$ cat config.mk
export PLATFORM = asap7
export DESIGN_NAME = uart_tx_arbiter
export DESIGN_NICKNAME = d
export VERILOG_FILES = /design/src/rtl/uart_ctrl_pkg.sv /design/src/rtl/rr_pick.sv /design/src/rtl/uart_tx_arbiter.sv
export SDC_FILE = /design/constraint.sdc
export NUM_CORES = 1
export LEC_CHECK = 0
export ABC_CLOCK_PERIOD_IN_PS = 235
export BUFFER_PORTS_ARGS = -buffer_cell BUFx2_ASAP7_75t_R
export CAP_MARGIN = 40
export CELL_PAD_IN_SITES_DETAIL_PLACEMENT = 0
export CELL_PAD_IN_SITES_GLOBAL_PLACEMENT = 1
export CORE_UTILIZATION = 35
export CORNER = TC
export CTS_BUF_LIST = BUFx4_ASAP7_75t_R BUFx8_ASAP7_75t_R BUFx16f_ASAP7_75t_R
export DETAILED_ROUTE_END_ITERATION = 16
export PLACE_DENSITY_LB_ADDON = 0.15
export SLEW_MARGIN = 20
export SYNTH_ARGS = -nofsm -noshare
export SYNTH_HDL_FRONTEND = slang
export SYNTH_SLANG_ARGS = --single-unit
$ cat constraint.sdc
# times in ps, capacitances in fF
create_clock -name sys_clk -period 235 [get_ports sys_clk]
set_input_delay 0 -clock sys_clk [delete_from_list [all_inputs] [get_ports sys_clk]]
set_output_delay 0 -clock sys_clk [all_outputs]
set_load 3 [all_outputs]
$ cat src/rtl/uart_ctrl_pkg.sv
// Shared constants for the UART control slice: arbiter state encoding,
// ASCII report characters and a constant-foldable clog2.
package uart_ctrl_pkg;

    localparam logic [1:0] IDLE      = 2'd0;
    localparam logic [1:0] START     = 2'd1;
    localparam logic [1:0] WAIT_BUSY = 2'd2;
    localparam logic [1:0] WAIT_DONE = 2'd3;

    localparam logic [7:0] ASCII_E = 8'h45;
    localparam logic [7:0] ASCII_R = 8'h52;
    localparam logic [7:0] ASCII_A = 8'h41;
    localparam logic [7:0] ASCII_B = 8'h42;
    localparam logic [7:0] ASCII_C = 8'h43;
    localparam logic [7:0] ASCII_D = 8'h44;

    function automatic int clog2(input int value);
        int result;
        result = 0;
        while ((1 << result) < value) begin
            result = result + 1;
        end
        return result;
    endfunction

endpackage

$ cat src/rtl/rr_pick.sv
// Combinational round-robin picker: first valid requester at or after the
// pointer, wrapping modulo NUM_REQ (also correct for non-power-of-2 counts).
module rr_pick
    import uart_ctrl_pkg::*;
#(
    parameter int  NUM_REQ = 4,
    localparam int ID_W    = clog2(NUM_REQ)
) (
    input  logic [NUM_REQ-1:0] i_req_valid,
    input  logic [ID_W-1:0]    i_rr_ptr,
    output logic [ID_W-1:0]    o_grant,
    output logic               o_any_valid
);

    always_comb begin
        int best_off;
        int off;
        o_grant     = '0;
        o_any_valid = |i_req_valid;
        best_off    = NUM_REQ;
        off         = 0;
        for (int j = 0; j < NUM_REQ; j++) begin
            // Distance of requester j from the pointer, going forward with wrap.
            off = j - int'(i_rr_ptr);
            if (off < 0) begin
                off = off + NUM_REQ;
            end
            if (i_req_valid[j] && (off < best_off)) begin
                best_off = off;
                o_grant  = ID_W'(j);
            end
        end
    end

endmodule

$ cat src/rtl/uart_tx_arbiter.sv
// Round-robin arbiter sharing one uart_tx among NUM_REQ byte sources; it
// waits for tx_busy to rise and fall before granting again.
module uart_tx_arbiter
    import uart_ctrl_pkg::*;
#(
    parameter int  NUM_REQ      = 4,
    parameter int  BUSY_TIMEOUT = 16,
    localparam int ID_W         = clog2(NUM_REQ)
) (
    input  logic                 sys_clk,
    input  logic                 sys_rst,
    input  logic [NUM_REQ-1:0]   req_valid,
    input  logic [8*NUM_REQ-1:0] req_data,
    output logic [NUM_REQ-1:0]   req_ack,
    output logic                 tx_start,
    output logic [7:0]           tx_data,
    input  logic                 tx_busy,
    output logic [ID_W-1:0]      active_id,
    output logic                 arb_busy,
    output logic                 timeout_err
);

    localparam int TIMER_W = clog2(BUSY_TIMEOUT) + 1;

    logic [1:0]         r_state;
    logic [ID_W-1:0]    r_rr_ptr;
    logic [TIMER_W-1:0] r_timer;
    logic [NUM_REQ-1:0] r_req_ack;
    logic               r_tx_start;
    logic [7:0]         r_tx_data;
    logic [ID_W-1:0]    r_active_id;
    logic               r_arb_busy;
    logic               r_timeout_err;

    logic [1:0]      w_state_next;
    logic [ID_W-1:0] w_grant;
    logic [ID_W-1:0] w_rr_next;
    logic            w_any_valid;
    logic            w_grant_ok;
    logic            w_timeout_hit;

    rr_pick #(
        .NUM_REQ (NUM_REQ)
    ) u_rr_pick (
        .i_req_valid (req_valid),
        .i_rr_ptr    (r_rr_ptr),
        .o_grant     (w_grant),
        .o_any_valid (w_any_valid)
    );

    assign w_grant_ok    = (r_state == IDLE) && w_any_valid && !tx_busy;
    assign w_timeout_hit = (r_timer == TIMER_W'(BUSY_TIMEOUT - 1));
    assign w_rr_next     = (w_grant == ID_W'(NUM_REQ - 1)) ? '0 : w_grant + ID_W'(1);

    always_comb begin
        w_state_next = r_state;
        case (r_state)
            IDLE:      if (w_grant_ok) w_state_next = START;
            START:     w_state_next = WAIT_BUSY;
            WAIT_BUSY: begin
                if (tx_busy) begin
                    w_state_next = WAIT_DONE;
                end else if (w_timeout_hit) begin
                    w_state_next = IDLE;
                end
            end
            WAIT_DONE: if (!tx_busy) w_state_next = IDLE;
            default:   w_state_next = IDLE;
        endcase
    end

    always_ff @(posedge sys_clk or posedge sys_rst) begin
        if (sys_rst) begin
            r_state       <= IDLE;
            r_rr_ptr      <= '0;
            r_timer       <= '0;
            r_req_ack     <= '0;
            r_tx_start    <= 1'b0;
            r_tx_data     <= 8'h00;
            r_active_id   <= '0;
            r_arb_busy    <= 1'b0;
            r_timeout_err <= 1'b0;
        end else begin
            r_state    <= w_state_next;
            r_arb_busy <= (w_state_next != IDLE);
            r_tx_start <= (r_state == START);
            r_req_ack  <= '0;
            if (w_grant_ok) begin
                r_req_ack   <= NUM_REQ'(1) << w_grant;
                r_tx_data   <= req_data[{w_grant, 3'b000} +: 8];
                r_active_id <= w_grant;
                r_rr_ptr    <= w_rr_next;
            end
            if (r_state == START) begin
                r_timer <= '0;
            end else if ((r_state == WAIT_BUSY) && !tx_busy && !w_timeout_hit) begin
                r_timer <= r_timer + TIMER_W'(1);
            end
            // The dropped byte is not retried; only the sticky flag records it.
            if ((r_state == WAIT_BUSY) && !tx_busy && w_timeout_hit) begin
                r_timeout_err <= 1'b1;
            end
        end
    end

    assign req_ack     = r_req_ack;
    assign tx_start    = r_tx_start;
    assign tx_data     = r_tx_data;
    assign active_id   = r_active_id;
    assign arb_busy    = r_arb_busy;
    assign timeout_err = r_timeout_err;

endmodule

$ cat asap7_excerpts/config.mk
# From asap7/config.mk (excerpt)
# A value set with ?= is a default, which the design's own settings replace.
export DONT_USE_CELLS          = *x1p*_ASAP7* *xp*_ASAP7*
export DONT_USE_CELLS          += SDF* ICG*
export MIN_ROUTING_LAYER       ?= M2
export MIN_CLK_ROUTING_LAYER   ?= M4
export MAX_ROUTING_LAYER       ?= M7
$ cat asap7_excerpts/tech.lef
# From asap7/lef/asap7_tech_1x_201209.lef (excerpt)
LAYER M2
  TYPE ROUTING ;
  DIRECTION HORIZONTAL ;
  WIDTH 0.018 ;
  PITCH 0.045 0.036 ;
END M2
LAYER M3
  TYPE ROUTING ;
  DIRECTION VERTICAL ;
  PITCH 0.036 ;
  WIDTH 0.018 ;
END M3
LAYER M4
  TYPE ROUTING ;
  DIRECTION HORIZONTAL ;
  PITCH 0.048 ;
  WIDTH 0.024 ;
END M4
LAYER M5
  TYPE ROUTING ;
  DIRECTION VERTICAL ;
  PITCH 0.048 ;
  WIDTH 0.024 ;
END M5
LAYER M6
  TYPE ROUTING ;
  DIRECTION HORIZONTAL ;
  PITCH 0.064 ;
  WIDTH 0.032 ;
END M6
LAYER M7
  TYPE ROUTING ;
  DIRECTION VERTICAL ;
  PITCH 0.064 ;
  WIDTH 0.032 ;
  TYPE ROUTING ;
  DIRECTION VERTICAL ;
END M7
# From asap7/lef/asap7sc7p5t_28_R_1x_220121a.lef (excerpt)
SITE asap7sc7p5t
  CLASS CORE ;
  SIZE 0.054 BY 0.270 ;
END asap7sc7p5t
$ cat asap7_excerpts/setRC.tcl
# From asap7/setRC.tcl (excerpt)
# Resistance in kohm and capacitance in fF, per um of wire. Final timing uses extracted values instead.
set_layer_rc -layer M2 -resistance 4.62311E-02 -capacitance 1.84542E-01
set_layer_rc -layer M3 -resistance 3.63251E-02 -capacitance 1.53955E-01
set_layer_rc -layer M4 -resistance 2.03083E-02 -capacitance 1.89434E-01
set_layer_rc -layer M5 -resistance 1.93005E-02 -capacitance 1.71593E-01
set_layer_rc -layer M6 -resistance 1.18619E-02 -capacitance 1.76146E-01
set_layer_rc -layer M7 -resistance 1.25311E-02 -capacitance 1.47030E-01
set_wire_rc -signal -resistance 3.23151E-02 -capacitance 1.73323E-01
set_wire_rc -clock -resistance 5.13971E-02 -capacitance 1.44549E-01
$ cat asap7_excerpts/cells.lib
/* Parts of the Liberty data used for synthesis and timing (excerpt, values as in the source). It
   holds, for a selection of cell families, the type with the most instances after synthesis of run
   1. It also covers part of the worst setup path after layout of run 1. Some of that path's arcs
   have their delay table, with only the index points near the path's slews and loads. Where several
   tables fit an arc's edges, the slowest sets its delay; tables that set no delay on this path are
   left out. Further tables are examples, with their first few index points only. All files have the
   units and conditions of the first. Everything else is left out. */
/* asap7/lib/NLDM/asap7sc7p5t_AO_RVT_TT_nldm_211120.lib.gz */
library (asap7sc7p5t_AO_RVT_TT_nldm_211120) {
  delay_model : table_lookup;
  capacitive_load_unit (1,ff);
  leakage_power_unit : "1pW";
  time_unit : "1ps";
  voltage_unit : "1V";
  input_threshold_pct_fall : 50;
  input_threshold_pct_rise : 50;
  nom_temperature : 25;
  nom_voltage : 0.7;
  output_threshold_pct_fall : 50;
  output_threshold_pct_rise : 50;
  slew_lower_threshold_pct_fall : 10;
  slew_lower_threshold_pct_rise : 10;
  slew_upper_threshold_pct_fall : 90;
  slew_upper_threshold_pct_rise : 90;
  operating_conditions (PVT_0P7V_25C) {
    process : 1;
    temperature : 25;
    voltage : 0.7;
  }
  lu_table_template (delay_template_7x7_x1) {
    variable_1 : input_net_transition;
    variable_2 : total_output_net_capacitance;
  }
  cell (AO21x1_ASAP7_75t_R) {
    area : 0.08748;
    leakage_power () {
      value : 121.333;
    }
    pin (Y) {
      direction : output;
      function : "(A1 * A2) + (B)";
    }
    pin (A1) {
      direction : input;
      capacitance : 0.556025;
      rise_capacitance : 0.556025;
      fall_capacitance : 0.547479;
    }
    pin (A2) {
      direction : input;
      capacitance : 0.57002;
      rise_capacitance : 0.57002;
      fall_capacitance : 0.56961;
    }
    pin (B) {
      direction : input;
      capacitance : 0.570737;
      rise_capacitance : 0.56451;
      fall_capacitance : 0.570737;
    }
  }
  cell (AOI221x1_ASAP7_75t_R) {
    area : 0.20412;
    pin (Y) {
      direction : output;
      function : "(!A1 * !B1 * !C) + (!A1 * !B2 * !C) + (!A2 * !B1 * !C) + (!A2 * !B2 * !C)";
      timing () {
        related_pin : "C";
        timing_sense : negative_unate;
        timing_type : combinational;
        when : "(A1 * !A2 * B1 * !B2)";
        cell_fall (delay_template_7x7_x1) {
          index_1 ("20, 40");
          index_2 ("0.72, 1.44, 2.88");
          values ( \
            "15.0035, 18.9365, 26.2954", \
            "19.8569, 25.0892, 33.3513" \
          );
        }
      }
    }
    pin (A1) {
      direction : input;
      capacitance : 0.882277;
      rise_capacitance : 0.86557;
      fall_capacitance : 0.882277;
    }
    pin (A2) {
      direction : input;
      capacitance : 0.835462;
      rise_capacitance : 0.826787;
      fall_capacitance : 0.835462;
    }
    pin (B1) {
      direction : input;
      capacitance : 0.88196;
      rise_capacitance : 0.869518;
      fall_capacitance : 0.88196;
    }
    pin (B2) {
      direction : input;
      capacitance : 0.841105;
      rise_capacitance : 0.8349;
      fall_capacitance : 0.841105;
    }
    pin (C) {
      direction : input;
      capacitance : 0.869254;
      rise_capacitance : 0.869254;
      fall_capacitance : 0.868518;
    }
  }
}
/* asap7/lib/NLDM/asap7sc7p5t_INVBUF_RVT_TT_nldm_220122.lib.gz */
library (asap7sc7p5t_INVBUF_RVT_TT_nldm_211120) {
  lu_table_template (delay_template_7x7_x1) {
    variable_1 : input_net_transition;
    variable_2 : total_output_net_capacitance;
  }
  cell (BUFx6f_ASAP7_75t_R) {
    area : 0.1458;
    pin (Y) {
      direction : output;
      function : "A";
      timing () {
        related_pin : "A";
        timing_sense : positive_unate;
        timing_type : combinational;
        cell_fall (delay_template_7x7_x1) {
          index_1 ("20, 40, 80");
          index_2 ("2.88, 5.76");
          values ( \
            "21.2604, 23.4789", \
            "27.2737, 29.6023", \
            "35.5785, 38.1133" \
          );
        }
      }
    }
    pin (A) {
      direction : input;
      capacitance : 1.20287;
      rise_capacitance : 1.20169;
      fall_capacitance : 1.20287;
    }
  }
  cell (INVx1_ASAP7_75t_R) {
    area : 0.04374;
    leakage_power () {
      value : 51.1588;
    }
    pin (Y) {
      direction : output;
      function : "!A";
    }
    pin (A) {
      direction : input;
      capacitance : 0.619928;
      rise_capacitance : 0.619928;
      fall_capacitance : 0.619647;
    }
  }
  cell (INVx2_ASAP7_75t_R) {
    area : 0.05832;
    pin (Y) {
      direction : output;
      function : "!A";
      timing () {
        related_pin : "A";
        timing_sense : negative_unate;
        timing_type : combinational;
        cell_rise (delay_template_7x7_x1) {
          index_1 ("40, 80");
          index_2 ("2.88, 5.76");
          values ( \
            "20.0835, 27.8112", \
            "27.2426, 38.1003" \
          );
        }
      }
    }
    pin (A) {
      direction : input;
      capacitance : 1.19281;
      rise_capacitance : 1.19281;
      fall_capacitance : 1.19161;
    }
  }
}
/* asap7/lib/NLDM/asap7sc7p5t_OA_RVT_TT_nldm_211120.lib.gz */
library (asap7sc7p5t_OA_RVT_TT_nldm_211120) {
  lu_table_template (delay_template_7x7_x1) {
    variable_1 : input_net_transition;
    variable_2 : total_output_net_capacitance;
  }
  power_lut_template (power_template_7x7_x1) {
    variable_1 : input_transition_time;
    variable_2 : total_output_net_capacitance;
  }
  cell (OA211x2_ASAP7_75t_R) {
    area : 0.11664;
    leakage_power () {
      value : 158.446;
    }
    pin (Y) {
      direction : output;
      function : "(A1 * B * C) + (A2 * B * C)";
      timing () {
        related_pin : "A1";
        timing_sense : positive_unate;
        timing_type : combinational;
        cell_fall (delay_template_7x7_x1) {
          index_1 ("5, 10, 20");
          index_2 ("1.44, 2.88");
          values ( \
            "31.6938, 35.6554", \
            "32.9037, 36.8356", \
            "35.2463, 39.199" \
          );
        }
      }
      timing () {
        related_pin : "B";
        timing_sense : positive_unate;
        timing_type : combinational;
        when : "(A1 * A2 * C)";
        cell_fall (delay_template_7x7_x1) {
          index_1 ("10, 20");
          index_2 ("1.44, 2.88");
          values ( \
            "36.8354, 40.8781", \
            "40.1358, 44.159" \
          );
        }
      }
      internal_power () {
        related_pin : "C";
        when : "(!A1 * A2 * B)";
        rise_power (power_template_7x7_x1) {
          index_1 ("5, 10, 20");
          index_2 ("1.44, 2.88, 5.76");
          values ( \
            "0.182451, 0.188444, 0.196101", \
            "0.18054, 0.186668, 0.194851", \
            "0.179179, 0.184837, 0.192528" \
          );
        }
      }
    }
    pin (A1) {
      direction : input;
      capacitance : 0.488092;
      rise_capacitance : 0.483123;
      fall_capacitance : 0.488092;
    }
    pin (A2) {
      direction : input;
      capacitance : 0.516908;
      rise_capacitance : 0.516651;
      fall_capacitance : 0.516908;
    }
    pin (B) {
      direction : input;
      capacitance : 0.393812;
      rise_capacitance : 0.393812;
      fall_capacitance : 0.387549;
    }
    pin (C) {
      direction : input;
      capacitance : 0.404454;
      rise_capacitance : 0.404454;
      fall_capacitance : 0.395856;
    }
  }
}
/* asap7/lib/NLDM/asap7sc7p5t_SEQ_RVT_TT_nldm_220123.lib */
library (asap7sc7p5t_SEQ_RVT_TT_nldm_220123) {
  lu_table_template (delay_template_7x7) {
    variable_1 : input_net_transition;
    variable_2 : total_output_net_capacitance;
  }
  power_lut_template (passive_power_template_7x1) {
    variable_1 : input_transition_time;
  }
  cell (DFFASRHQNx1_ASAP7_75t_R) {
    area : 0.37908;
    leakage_power () {
      value : 288.555;
    }
    pin (QN) {
      direction : output;
      function : "IQN";
      timing () {
        related_pin : "CLK";
        timing_sense : non_unate;
        timing_type : rising_edge;
        cell_fall (delay_template_7x7) {
          index_1 ("20, 40, 80");
          index_2 ("2.88, 5.76");
          values ( \
            "72.3062, 85.7377", \
            "77.9739, 91.4094", \
            "86.1947, 99.6339" \
          );
        }
      }
    }
    pin (CLK) {
      direction : input;
      capacitance : 0.462899;
      rise_capacitance : 0.462899;
      fall_capacitance : 0.461096;
      internal_power () {
        when : "(!D * !RESETN * !SETN * !QN)";
        rise_power (passive_power_template_7x1) {
          index_1 ("5, 10, 20");
          values ( \
            "0.267014, 0.264108, 0.259228" \
          );
        }
      }
    }
    pin (D) {
      direction : input;
      capacitance : 0.561679;
      rise_capacitance : 0.561679;
      fall_capacitance : 0.558755;
    }
    pin (RESETN) {
      direction : input;
      capacitance : 0.73979;
      rise_capacitance : 0.73979;
      fall_capacitance : 0.737324;
    }
    pin (SETN) {
      direction : input;
      capacitance : 1.07945;
      rise_capacitance : 1.07724;
      fall_capacitance : 1.07945;
    }
    ff (IQN,IQNN) {
      clear : "!SETN";
      clocked_on : "CLK";
      next_state : "!D";
      preset : "!RESETN";
    }
  }
}
/* asap7/lib/NLDM/asap7sc7p5t_SIMPLE_RVT_TT_nldm_211120.lib.gz */
library (asap7sc7p5t_SIMPLE_RVT_TT_nldm_211120) {
  lu_table_template (delay_template_7x7_x1) {
    variable_1 : input_net_transition;
    variable_2 : total_output_net_capacitance;
  }
  cell (OR4x1_ASAP7_75t_R) {
    area : 0.10206;
    pin (Y) {
      direction : output;
      function : "(A) + (B) + (C) + (D)";
      timing () {
        related_pin : "D";
        timing_sense : positive_unate;
        timing_type : combinational;
        cell_fall (delay_template_7x7_x1) {
          index_1 ("5, 10, 20");
          index_2 ("0.72, 1.44, 2.88");
          values ( \
            "36.674, 40.7448, 47.3437", \
            "37.6846, 41.7428, 48.3407", \
            "39.549, 43.6281, 50.2253" \
          );
        }
      }
    }
    pin (A) {
      direction : input;
      capacitance : 0.596175;
      rise_capacitance : 0.596175;
      fall_capacitance : 0.592498;
    }
    pin (B) {
      direction : input;
      capacitance : 0.551855;
      rise_capacitance : 0.541074;
      fall_capacitance : 0.551855;
    }
    pin (C) {
      direction : input;
      capacitance : 0.547777;
      rise_capacitance : 0.537029;
      fall_capacitance : 0.547777;
    }
    pin (D) {
      direction : input;
      capacitance : 0.567232;
      rise_capacitance : 0.554792;
      fall_capacitance : 0.567232;
    }
  }
}
---- Use of the excerpt's cells after synthesis of run 1 ----
cells by type
  cell type         count  area (sq um)
  OA211x2           33     3.849
  DFFASRHQNx1       26     9.856
  INVx1             25     1.094
  AO21x1            22     1.925
  OR4x1             10     1.021
  BUFx6f            4      0.583
  AOI221x1          2      0.408
  INVx2             2      0.117
  other types (21)  55     5.759
  total             179    24.611

---- Slew, load and delay along the final worst setup path of run 1 ----
Loads are pin plus wire capacitance. Wire resistance can move a delay away from a plain table lookup.
launch
  path type ............................... reg2reg
  launch clock arrival .................... 53.3 ps
arc by arc
  cell type    pins       transitions   input wire delay (ps)  input slew (ps)  fanout  load (fF)  arc delay (ps)  arrival at the output (ps)
  DFFASRHQNx1  CLK -> QN  rise -> fall  0.0                    25.7             5       4.48       81.2            134.5
  INVx2        A -> Y     fall -> rise  0.3                    50.8             4       3.42       23.4            158.2
  AOI221x1     C -> Y     rise -> fall  0.5                    28.1             1       1.31       20.6            179.3
  BUFx6f       A -> Y     fall -> fall  0.1                    37.1             9       5.20       28.1            207.5
  OA211x2      A1 -> Y    fall -> fall  0.3                    11.9             1       0.94       32.0            239.8
  OR4x1        D -> Y     fall -> fall  0.1                    13.6             1       0.95       39.6            279.5
  OA211x2      B -> Y     fall -> fall  0.1                    16.1             1       0.61       36.5            316.2
at the end point
  arrival time ............................ 316.2 ps
  required time ........................... 284.6 ps
  path slack .............................. -31.6 ps

==> impl_metrics.json, run 1 <==
{
  "min_path_type": "in2reg",
  "grt_max_degree": 27,
  "final_util_pct": 51.02,
  "io_pins": 56,
  "grt_pass1_wl_um": 926,
  "firstDrtPassIters": 3,
  "worst-setup-path-type": "reg2reg",
  "period_share_pct": 113.5,
  "tightest_slew_ps": 79.45,
  "numCtsBuffers": 3,
  "synth_compound_area_share_pct": 33.65,
  "drt_iter0_markers": 61,
  "clock_skew_ps": 2.787,
  "violations": "negative setup slack",
  "routed_wl_um": 575,
  "power_density_nw_per_um2": 21360,
  "synthesis.area_sq_um": 24.61,
  "report.final.slew_viol_count": 0,
  "clockBufferDepth": 2,
  "grt_overflow": 0,
  "yosys.area_share.simple_pct": 14.93,
  "layout_min_cycle_time_ps": 266.6,
  "grt_pass1_vias": 1901,
  "cts.sinks": 26,
  "finalNetCount": 333,
  "syn_inst": 179,
  "clk_latency_ps": 53,
  "yosys.area_share.xor_xnor_pct": 0.6517,
  "synth.yosys.seq_area_share_pct": 40.05,
  "ant_nets": 0,
  "cts_tree": "done",
  "setup_viol": 12,
  "routedWlPerCell_um": 1.634,
  "ff_latch_area_sq_um": 9.856,
  "syn_to_final_growth_pct": 39.63,
  "critPathArrivalTime_ps": 316,
  "cp_max_fo": 9,
  "ys_ff_latch": 26,
  "rsz0062_at_grt": "true",
  "worst_ir_drop_vdd_mv": 3.946,
  "synth_comb_area_leader": "compound AO/OA/AOI/OAI gates",
  "p_clk_share_pct": 8.3,
  "synth_area_per_cell_sq_um": 0.1375,
  "fin_ws_ps": -31.61,
  "fp.coreArea_sq_um": 67.36,
  "die_height_um": 10.39,
  "max_cap_viol_count": 0,
  "dieWidth_um": 10.39,
  "clkTransAtPathRegs_ps": 26,
  "p_comb_share_pct": 62.7,
  "yosys_warnings": 1,
  "p_seq_share_pct": 29.0,
  "hold_violations": 0,
  "power.switching_mw": 0.2785,
  "leakage_nw": 24.90,
  "die_area_sq_um": 107.8,
  "drive_above_1_share_pct": 53.08,
  "port_buffers": 55,
  "place.gp.congestion": 0.5216,
  "fillers": 385,
  "grt.total_usage_pct": 6.576,
  "start_util_pct": 36.54,
  "dp_hpwl_um": 458.6,
  "synthAdderAreaFrac_pct": 0,
  "rows": 30,
  "root_buffer": "BUFx4",
  "viasPerCell": 5.935,
  "fmaxAchievable_mhz": 3751,
  "switching_share_pct": 37.94,
  "diodes": 0,
  "crit_required_ps": 285,
  "finalSetupTns_ps": -273.8,
  "htree_levels": 1,
  "vias": 2089,
  "intPower_mw": 0.4555,
  "drc": 0,
  "multi_input_area_sq_um": 12.47,
  "power_mw": 0.7341,
  "startpoint_type": "flop",
  "yosysUniqueCellTypes": 29,
  "relSlewSlack_pct": 75.17,
  "crit_path_end_kind": "flop",
  "layout_common_cells": "BUFx2, OA211x2, DFFASRHQNx1, TIEHIx1, INVx1",
  "mostFrequentLayoutCell": "BUFx2",
  "status": "finished with violations"
}
[sequential cells by signal (all words and copies together), names as in the netlist]
name / cells
r_timer: 5
req_ack: 4
r_rr_ptr: 2
active_id: 2
tx_start: 1
arb_busy: 1
timeout_err: 1
tx_data: 8
r_state: 2
[routing by layer]
metal | global-route usage [%] | wire, um
M2 | 16.17 | 254
M3 | 11.10 | 247
M7 | 0 | 0
M5 | 2.437 | 20
M6 | 0 | 0
M4 | 2.752 | 52
[synth_stat cells]
cell type    count  share of area [%]
BUFx4f           2               0.95
INVx2            2               0.47
AO31x2           1               0.95
AOI221x1         2                1.7
AO221x1          2                1.2
AO21x1          22                7.8
AO221x2          1               0.65
NAND2x1          4                1.4
AND3x1           5                1.8
AOI21x1          2               0.95
OA21x2           2               0.83
NAND2x2          2                1.2
BUFx6f           4                2.4
BUFx2            3               0.89
INVx1           25                4.4
OAI21x1          5                2.4
OR4x1           10                4.1
OR3x1            3                1.1
AND2x4           1               0.59
AND2x2           3                1.1
BUFx3            4                1.4
OA211x2         33                 16
TIEHIx1          1               0.18
DFFASRHQNx1     26                 40
NOR2x1           3                1.1
AO22x1           3                1.6
XOR2x2           1               0.65
AND4x1           2               0.83
OR2x2            5                1.8
[critical path, cell delays in order (launching register included)]
cell and delay [ps]:
DFFASRHQNx1 81, INVx2 23, AOI221x1 21, BUFx6f 28, OA211x2 32, OR4x1 40
OA211x2 37
[power by group through the flow]
stage	combinational, mW	clock [mW]	sequential, mW
CTS	0.452	0.0617	0.213
floorplan	0.330	0	0.212
detailed placement	0.431	0	0.218
global route	0.482	0.0651	0.216
global placement	0.431	0	0.217
finish	0.461	0.0606	0.213
[final cells by class]
class | instances | share of cell area (%)
inverter | 27 | 3.521
multi-input combinational | 114 | 36.27
sequential | 26 | 28.68
clock buffer | 3 | 0.8910
tie | 26 | 3.309
timing repair buffer | 96 | 22.23
tap | 60 | 5.091
[kinds of logic after synthesis]
| kind of cell | Yosys count |
|---|---|
| AOI/OAI and AO/OA | 73 |
| buffers and inverters | 40 |
| and+or+nand+nor | 38 |
| DFF | 26 |
| xor gates and xnor gates | 1 |
| other | 1 |
[worst paths after layout]
kind                                     to  cells after the start  slack (ps)    startpoint
min in group asynchronous        req_ack[1]                      5           7       sys_rst
max in group asynchronous        tx_data[1]                      5         201       sys_rst
worst max-delay path             tx_data[5]                      6         -32   r_rr_ptr[1]
worst min register to register  timeout_err                      1          55   timeout_err
worst min-delay path             req_ack[0]                      4           3  req_valid[1]
worst max register to register   tx_data[5]                      6         -32   r_rr_ptr[1]
[repair_timing]
item,in CTS,in global routing
endpoints found under the hold margin,43,0
gates cloned,2,0
resized for setup,5,2
pin swaps,5,3
endpoints found under the setup margin,12,14
hold buffers,17,0
setup buffers,1,3
[through the flow]
step / cells / hold slack (ps) / area [sq um] / worst slack, ps
after floorplan: 204 / 9.111 / 25.88 / -29.14
after global placement: 326 / 31.23 / 32.06 / -35.11
after detailed placement: 326 / 30.98 / 32.06 / -37.81
after CTS: 349 / 2.160 / 34.07 / -33.50
after global routing: 352 / 3.291 / 34.37 / -39.98
final: 352 / 3.367 / 34.37 / -31.61
Power figures use the tool's default switching activity.
==> inputs of run 2 (changes only) <==
ABC_CLOCK_PERIOD_IN_PS = 330   (was 235)
clock period = 330 ps   (was 235 ps; I/O delays follow)
==> impl_metrics.json, run 2 (synthesized netlist as in run 1, its figures left out) <==
{
  "status": "finished with violations",
  "violations": "negative hold slack",
  "start_util_pct": 36.54,
  "slowest_delay_ps": 96,
  "finalSetupTns_ps": 0,
  "firstDrtPassIters": 4,
  "port_buffers": 55,
  "fillers": 405,
  "holdBufCountCts": 16,
  "wl_m3_um": 249,
  "reg2regPathDepth": 4,
  "tightest_slew_ps": 219.3,
  "crit_top_cell": "OA211x2",
  "die_height_um": 10.39,
  "numCtsBuffers": 3,
  "r2r_end": "tx_data[4]",
  "io_pins": 56,
  "period_share_pct": 91.40,
  "grt_pass1_wl_um": 854,
  "critical_path.top_delay_family": "compound AO/OA/AOI/OAI gates",
  "grt_pass1_vias": 1887,
  "cts_resized": 0,
  "report.final.slew_viol_count": 0,
  "fmaxAchievable_mhz": 3315,
  "min_path_type": "in2async",
  "root_buffer": "BUFx4",
  "hold_violations": 13,
  "r2r_slack_ps": 28,
  "whs_ps": -2.578,
  "worst_ir_drop_vdd_mv": 2.279,
  "ant_nets": 0,
  "clock_skew_ps": 3.466,
  "path_cells": "AOI221x1, OA211x2, OR4x1, OA211x2",
  "die_area_sq_um": 107.8,
  "critPathArrivalTime_ps": 351,
  "power_mw": 0.4613,
  "worst-setup-path-type": "reg2reg",
  "largest_reg_flops": 8,
  "crit_path_end_kind": "flop",
  "drive_above_1_share_pct": 47.37,
  "drt-m2-wl_um": 207,
  "drt_iter0_markers": 51,
  "final_util_pct": 46.97,
  "dieWidth_um": 10.39,
  "clkTransAtPathRegs_ps": 26,
  "layout_min_cycle_time_ps": 301.6,
  "viasPerCell": 6.107,
  "max_cap_viol_count": 0,
  "crit_required_ps": 380,
  "wl_m4_um": 41,
  "ff_latch_area_sq_um": 9.856,
  "clk_latency_ps": 54,
  "routed_wl_um": 527,
  "power_density_nw_per_um2": 14580,
  "htree_levels": 1,
  "grt.total_usage_pct": 5.964,
  "leakage_nw": 20.88,
  "critPathSlowestCell": "DFFASRHQNx1",
  "finalNetCount": 307,
  "cts_setup_buffers": 0,
  "regToRegStartpoint": "r_rr_ptr[0]",
  "cts.sinks": 26,
  "clockBufferDepth": 2,
  "multi_input_area_sq_um": 12.12,
  "grt_max_degree": 27,
  "rows": 30,
  "relSlewSlack_pct": 31.48,
  "routedWlPerCell_um": 1.617,
  "cp_max_fo": 10,
  "syn_to_final_growth_pct": 28.55,
  "worst-path-buf-inv": 0,
  "setup_viol": 0,
  "mostFrequentLayoutCell": "BUFx2",
  "grt_overflow": 0,
  "dp_hpwl_um": 416.4,
  "rsz0062_at_grt": "false",
  "place.gp.congestion": 0.5001,
  "drc": 0,
  "layout_common_cells": "BUFx2, OA211x2, DFFASRHQNx1, TIEHIx1, INVx1",
  "diodes": 0,
  "vias": 1991,
  "cts_tree": "done",
  "fp.coreArea_sq_um": 67.36,
  "startpoint_type": "flop"
}
## run 2: cell count changes in the layout (fill, tap and decap cells not counted), sizes merged
cell,delta
NAND2,-1
BUF,-24
AO21,-1
## run 2: worst max-delay path by stage
stage,cells after the start,start,to,slack [ps]
3_3_place_gp,4,r_rr_ptr[0],tx_data[5],30
5_1_grt,4,r_rr_ptr[0],tx_data[5],19
3_5_place_dp,4,r_rr_ptr[0],tx_data[5],33
2_1_floorplan,6,r_rr_ptr[0],tx_data[6],64
6_report,4,r_rr_ptr[0],tx_data[4],28
4_1_cts,4,r_rr_ptr[0],tx_data[5],28
## run 2: cell type report
type                    count  area share [%]
well taps                  60           5.530
tie cells                  26           3.594
repair buffers             72           16.64
multi-input cells         112           38.29
inverters                  27           3.825
clock buffers               3          0.9677
flip-flops and latches     26           31.15
## run 2: power by group
part	total [mW]	switching, mW	leakage (nW)	internal, mW
Sequential	0.157	0.0238	4.44	0.134
Clock	0.0425	0.0258	0.358	0.0167
Combinational	0.261	0.132	16.1	0.129
## run 2: metrics by stage
stage          cells  cell area, sq um  worst slack, ps  hold slack (ps)
2_1_floorplan    204             25.70            63.85            9.110
3_3_place_gp     307             30.17            30.48            32.75
3_5_place_dp     307             30.17            32.52            32.09
4_1_cts          326             31.64            27.82           0.4246
5_1_grt          326             31.64            19.19            5.541
6_report         326             31.64            28.37           -2.578
## run 2: layer usage
layer / share of wire, % / vias to the layer above / track usage, %
M7: 0 / - / 0
M6: 0 / 0 / 0
M5: 5.3 / 0 / 2.901
M4: 7.8 / 31 / 1.673
M3: 47 / 97 / 11.25
M2: 39 / 1067 / 13.40
M1: - / 796 / -
==> inputs of run 3 (changes only) <==
ABC_CLOCK_PERIOD_IN_PS = 280   (was 330)
clock period = 280 ps   (was 330 ps; I/O delays follow)
==> impl_metrics.json, run 3 (synthesized netlist as in run 1, its figures left out) <==
{
  "die_area_sq_um": 107.8,
  "wl_m3_um": 275,
  "final_util_pct": 48.92,
  "p_clk_share_pct": 10.9,
  "hold_violations": 8,
  "htree_levels": 1,
  "violations": "negative hold slack",
  "fmaxAchievable_mhz": 3685,
  "grt_util_m4_pct": 1.897,
  "syn_to_final_growth_pct": 33.89,
  "start_util_pct": 36.54,
  "intPower_mw": 0.3604,
  "crit_path_end_kind": "flop",
  "p_comb_share_pct": 58.6,
  "p_seq_share_pct": 30.6,
  "wl_m4_um": 51,
  "grt_busiest_layer": "M2",
  "grt.total_usage_pct": 6.247,
  "leakage_nw": 22.75,
  "dieWidth_um": 10.39,
  "use_m3_pct": 12.05,
  "drc": 0,
  "cp_max_fo": 11,
  "r2r_slack_ps": 9,
  "layout_common_cells": "BUFx2, OA211x2, DFFASRHQNx1, TIEHIx1, INVx1",
  "grt_max_degree": 27,
  "min_path_type": "in2async",
  "power_density_nw_per_um2": 17860,
  "io_pins": 56,
  "grt_overflow": 0,
  "clkTransAtPathRegs_ps": 27,
  "place.gp.congestion": 0.4976,
  "cts_tree": "done",
  "dp_hpwl_um": 430.6,
  "tightest_slew_ps": 223.5,
  "drt_iter0_markers": 68,
  "switching_share_pct": 38.76,
  "whs_ps": -1.255,
  "max_cap_viol_count": 0,
  "fillers": 406,
  "diodes": 0,
  "firstDrtPassIters": 4,
  "setup_viol": 0,
  "power_mw": 0.5885,
  "clockBufferDepth": 2,
  "ant_nets": 0,
  "cts.sinks": 26,
  "period_share_pct": 96.93,
  "pre_cts_ws_ps": -4.020,
  "mostFrequentLayoutCell": "BUFx2",
  "numCtsBuffers": 3,
  "routedWlPerCell_um": 1.718,
  "fp.coreArea_sq_um": 67.36,
  "startpoint_type": "flop",
  "worst_ir_drop_vdd_mv": 3.506,
  "report.final.slew_viol_count": 0,
  "drt-m2-wl_um": 225,
  "largest_reg_flops": 8,
  "clk_latency_ps": 54,
  "worst-setup-path-type": "reg2reg",
  "vias": 2121,
  "layout_min_cycle_time_ps": 271.4,
  "critPathArrivalTime_ps": 321,
  "clock_skew_ps": 3.069,
  "finalSetupTns_ps": 0,
  "viasPerCell": 6.294,
  "fin_ws_ps": 8.602,
  "use_m2_pct": 13.89,
  "relSlewSlack_pct": 30.17,
  "rsz0062_at_grt": "false",
  "power.switching_mw": 0.2281,
  "port_buffers": 55,
  "routed_wl_um": 579,
  "rows": 30,
  "status": "finished with violations",
  "grt_pass1_wl_um": 898,
  "grt_pass1_vias": 1940,
  "root_buffer": "BUFx4",
  "drive_above_1_share_pct": 49.82,
  "crit_required_ps": 330,
  "finalNetCount": 317,
  "die_height_um": 10.39
}
run 3: metrics by stage:
| step | cells | hold slack (ps) | instance area [sq um] |
|---|---|---|---|
| after detailed placement | 310 | 29.85 | 30.43 |
| after global routing | 337 | 5.179 | 32.95 |
| after CTS | 334 | 1.617 | 32.56 |
| after global placement | 310 | 30.96 | 30.43 |
| final | 337 | -1.255 | 32.95 |
| after floorplan | 204 | 9.110 | 25.70 |
run 3: path summary, 6_finish.rpt:
check | depth (start not counted) | start | end
min in group sys_clk | 5 | tx_busy | r_state[1]
worst min-delay path | 2 | sys_rst | active_id[0]
worst max-delay path | 5 | r_rr_ptr[0] | tx_data[0]
max in group asynchronous | 2 | sys_rst | tx_data[3]
worst min register to register | 1 | timeout_err | timeout_err
worst max register to register | 5 | r_rr_ptr[0] | tx_data[0]
run 3: layout make-up:
cell class                      count  area [sq um]  share of cell area, %
Clock buffer                        4        0.4811                  1.460
Inverter                           27         1.210                  3.673
Multi-Input combinational cell    114         12.44                  37.74
Sequential cell                    26         9.856                  29.91
Tap cell                           60         1.750                  5.310
Tie cell                           26         1.137                  3.451
Timing Repair Buffer               80         6.080                  18.45
run 3: layer usage:
| metal | up-vias | part of all wire, % |
|---|---|---|
| M1 | 822 | - |
| M2 | 1142 | 39 |
| M3 | 126 | 47 |
| M4 | 31 | 8.8 |
| M5 | 0 | 4.7 |
| M6 | 0 | 0 |
| M7 | - | 0 |
run 3: what timing repair did:
| action | 4_1_cts | 5_1_grt |
|---|---|---|
| gates resized for setup | 2 | 1 |
| pin swaps | 1 | 2 |
| endpoints found under the hold margin | 17 | 0 |
| hold buffers | 16 | 0 |
| endpoints found under the setup margin | 8 | 7 |
| setup buffers | 3 | 2 |
| cloned | 1 | 1 |
run 3: power by group through the flow:
stage | clock network (mW) | registers, mW | logic [mW]
after global placement | 0 | 0.187 | 0.316
final | 0.0640 | 0.180 | 0.345
after CTS | 0.0650 | 0.180 | 0.336
after global routing | 0.0676 | 0.183 | 0.360
after floorplan | 0 | 0.178 | 0.272
after detailed placement | 0 | 0.188 | 0.314
run 3: worst max-delay path, stage by stage, from the launching register on:
cell and delay, ps:
DFFASRHQNx1 85, AND3x1 27, AO221x1 30, AO21x2 43
OR4x1 43, OA211x2 36
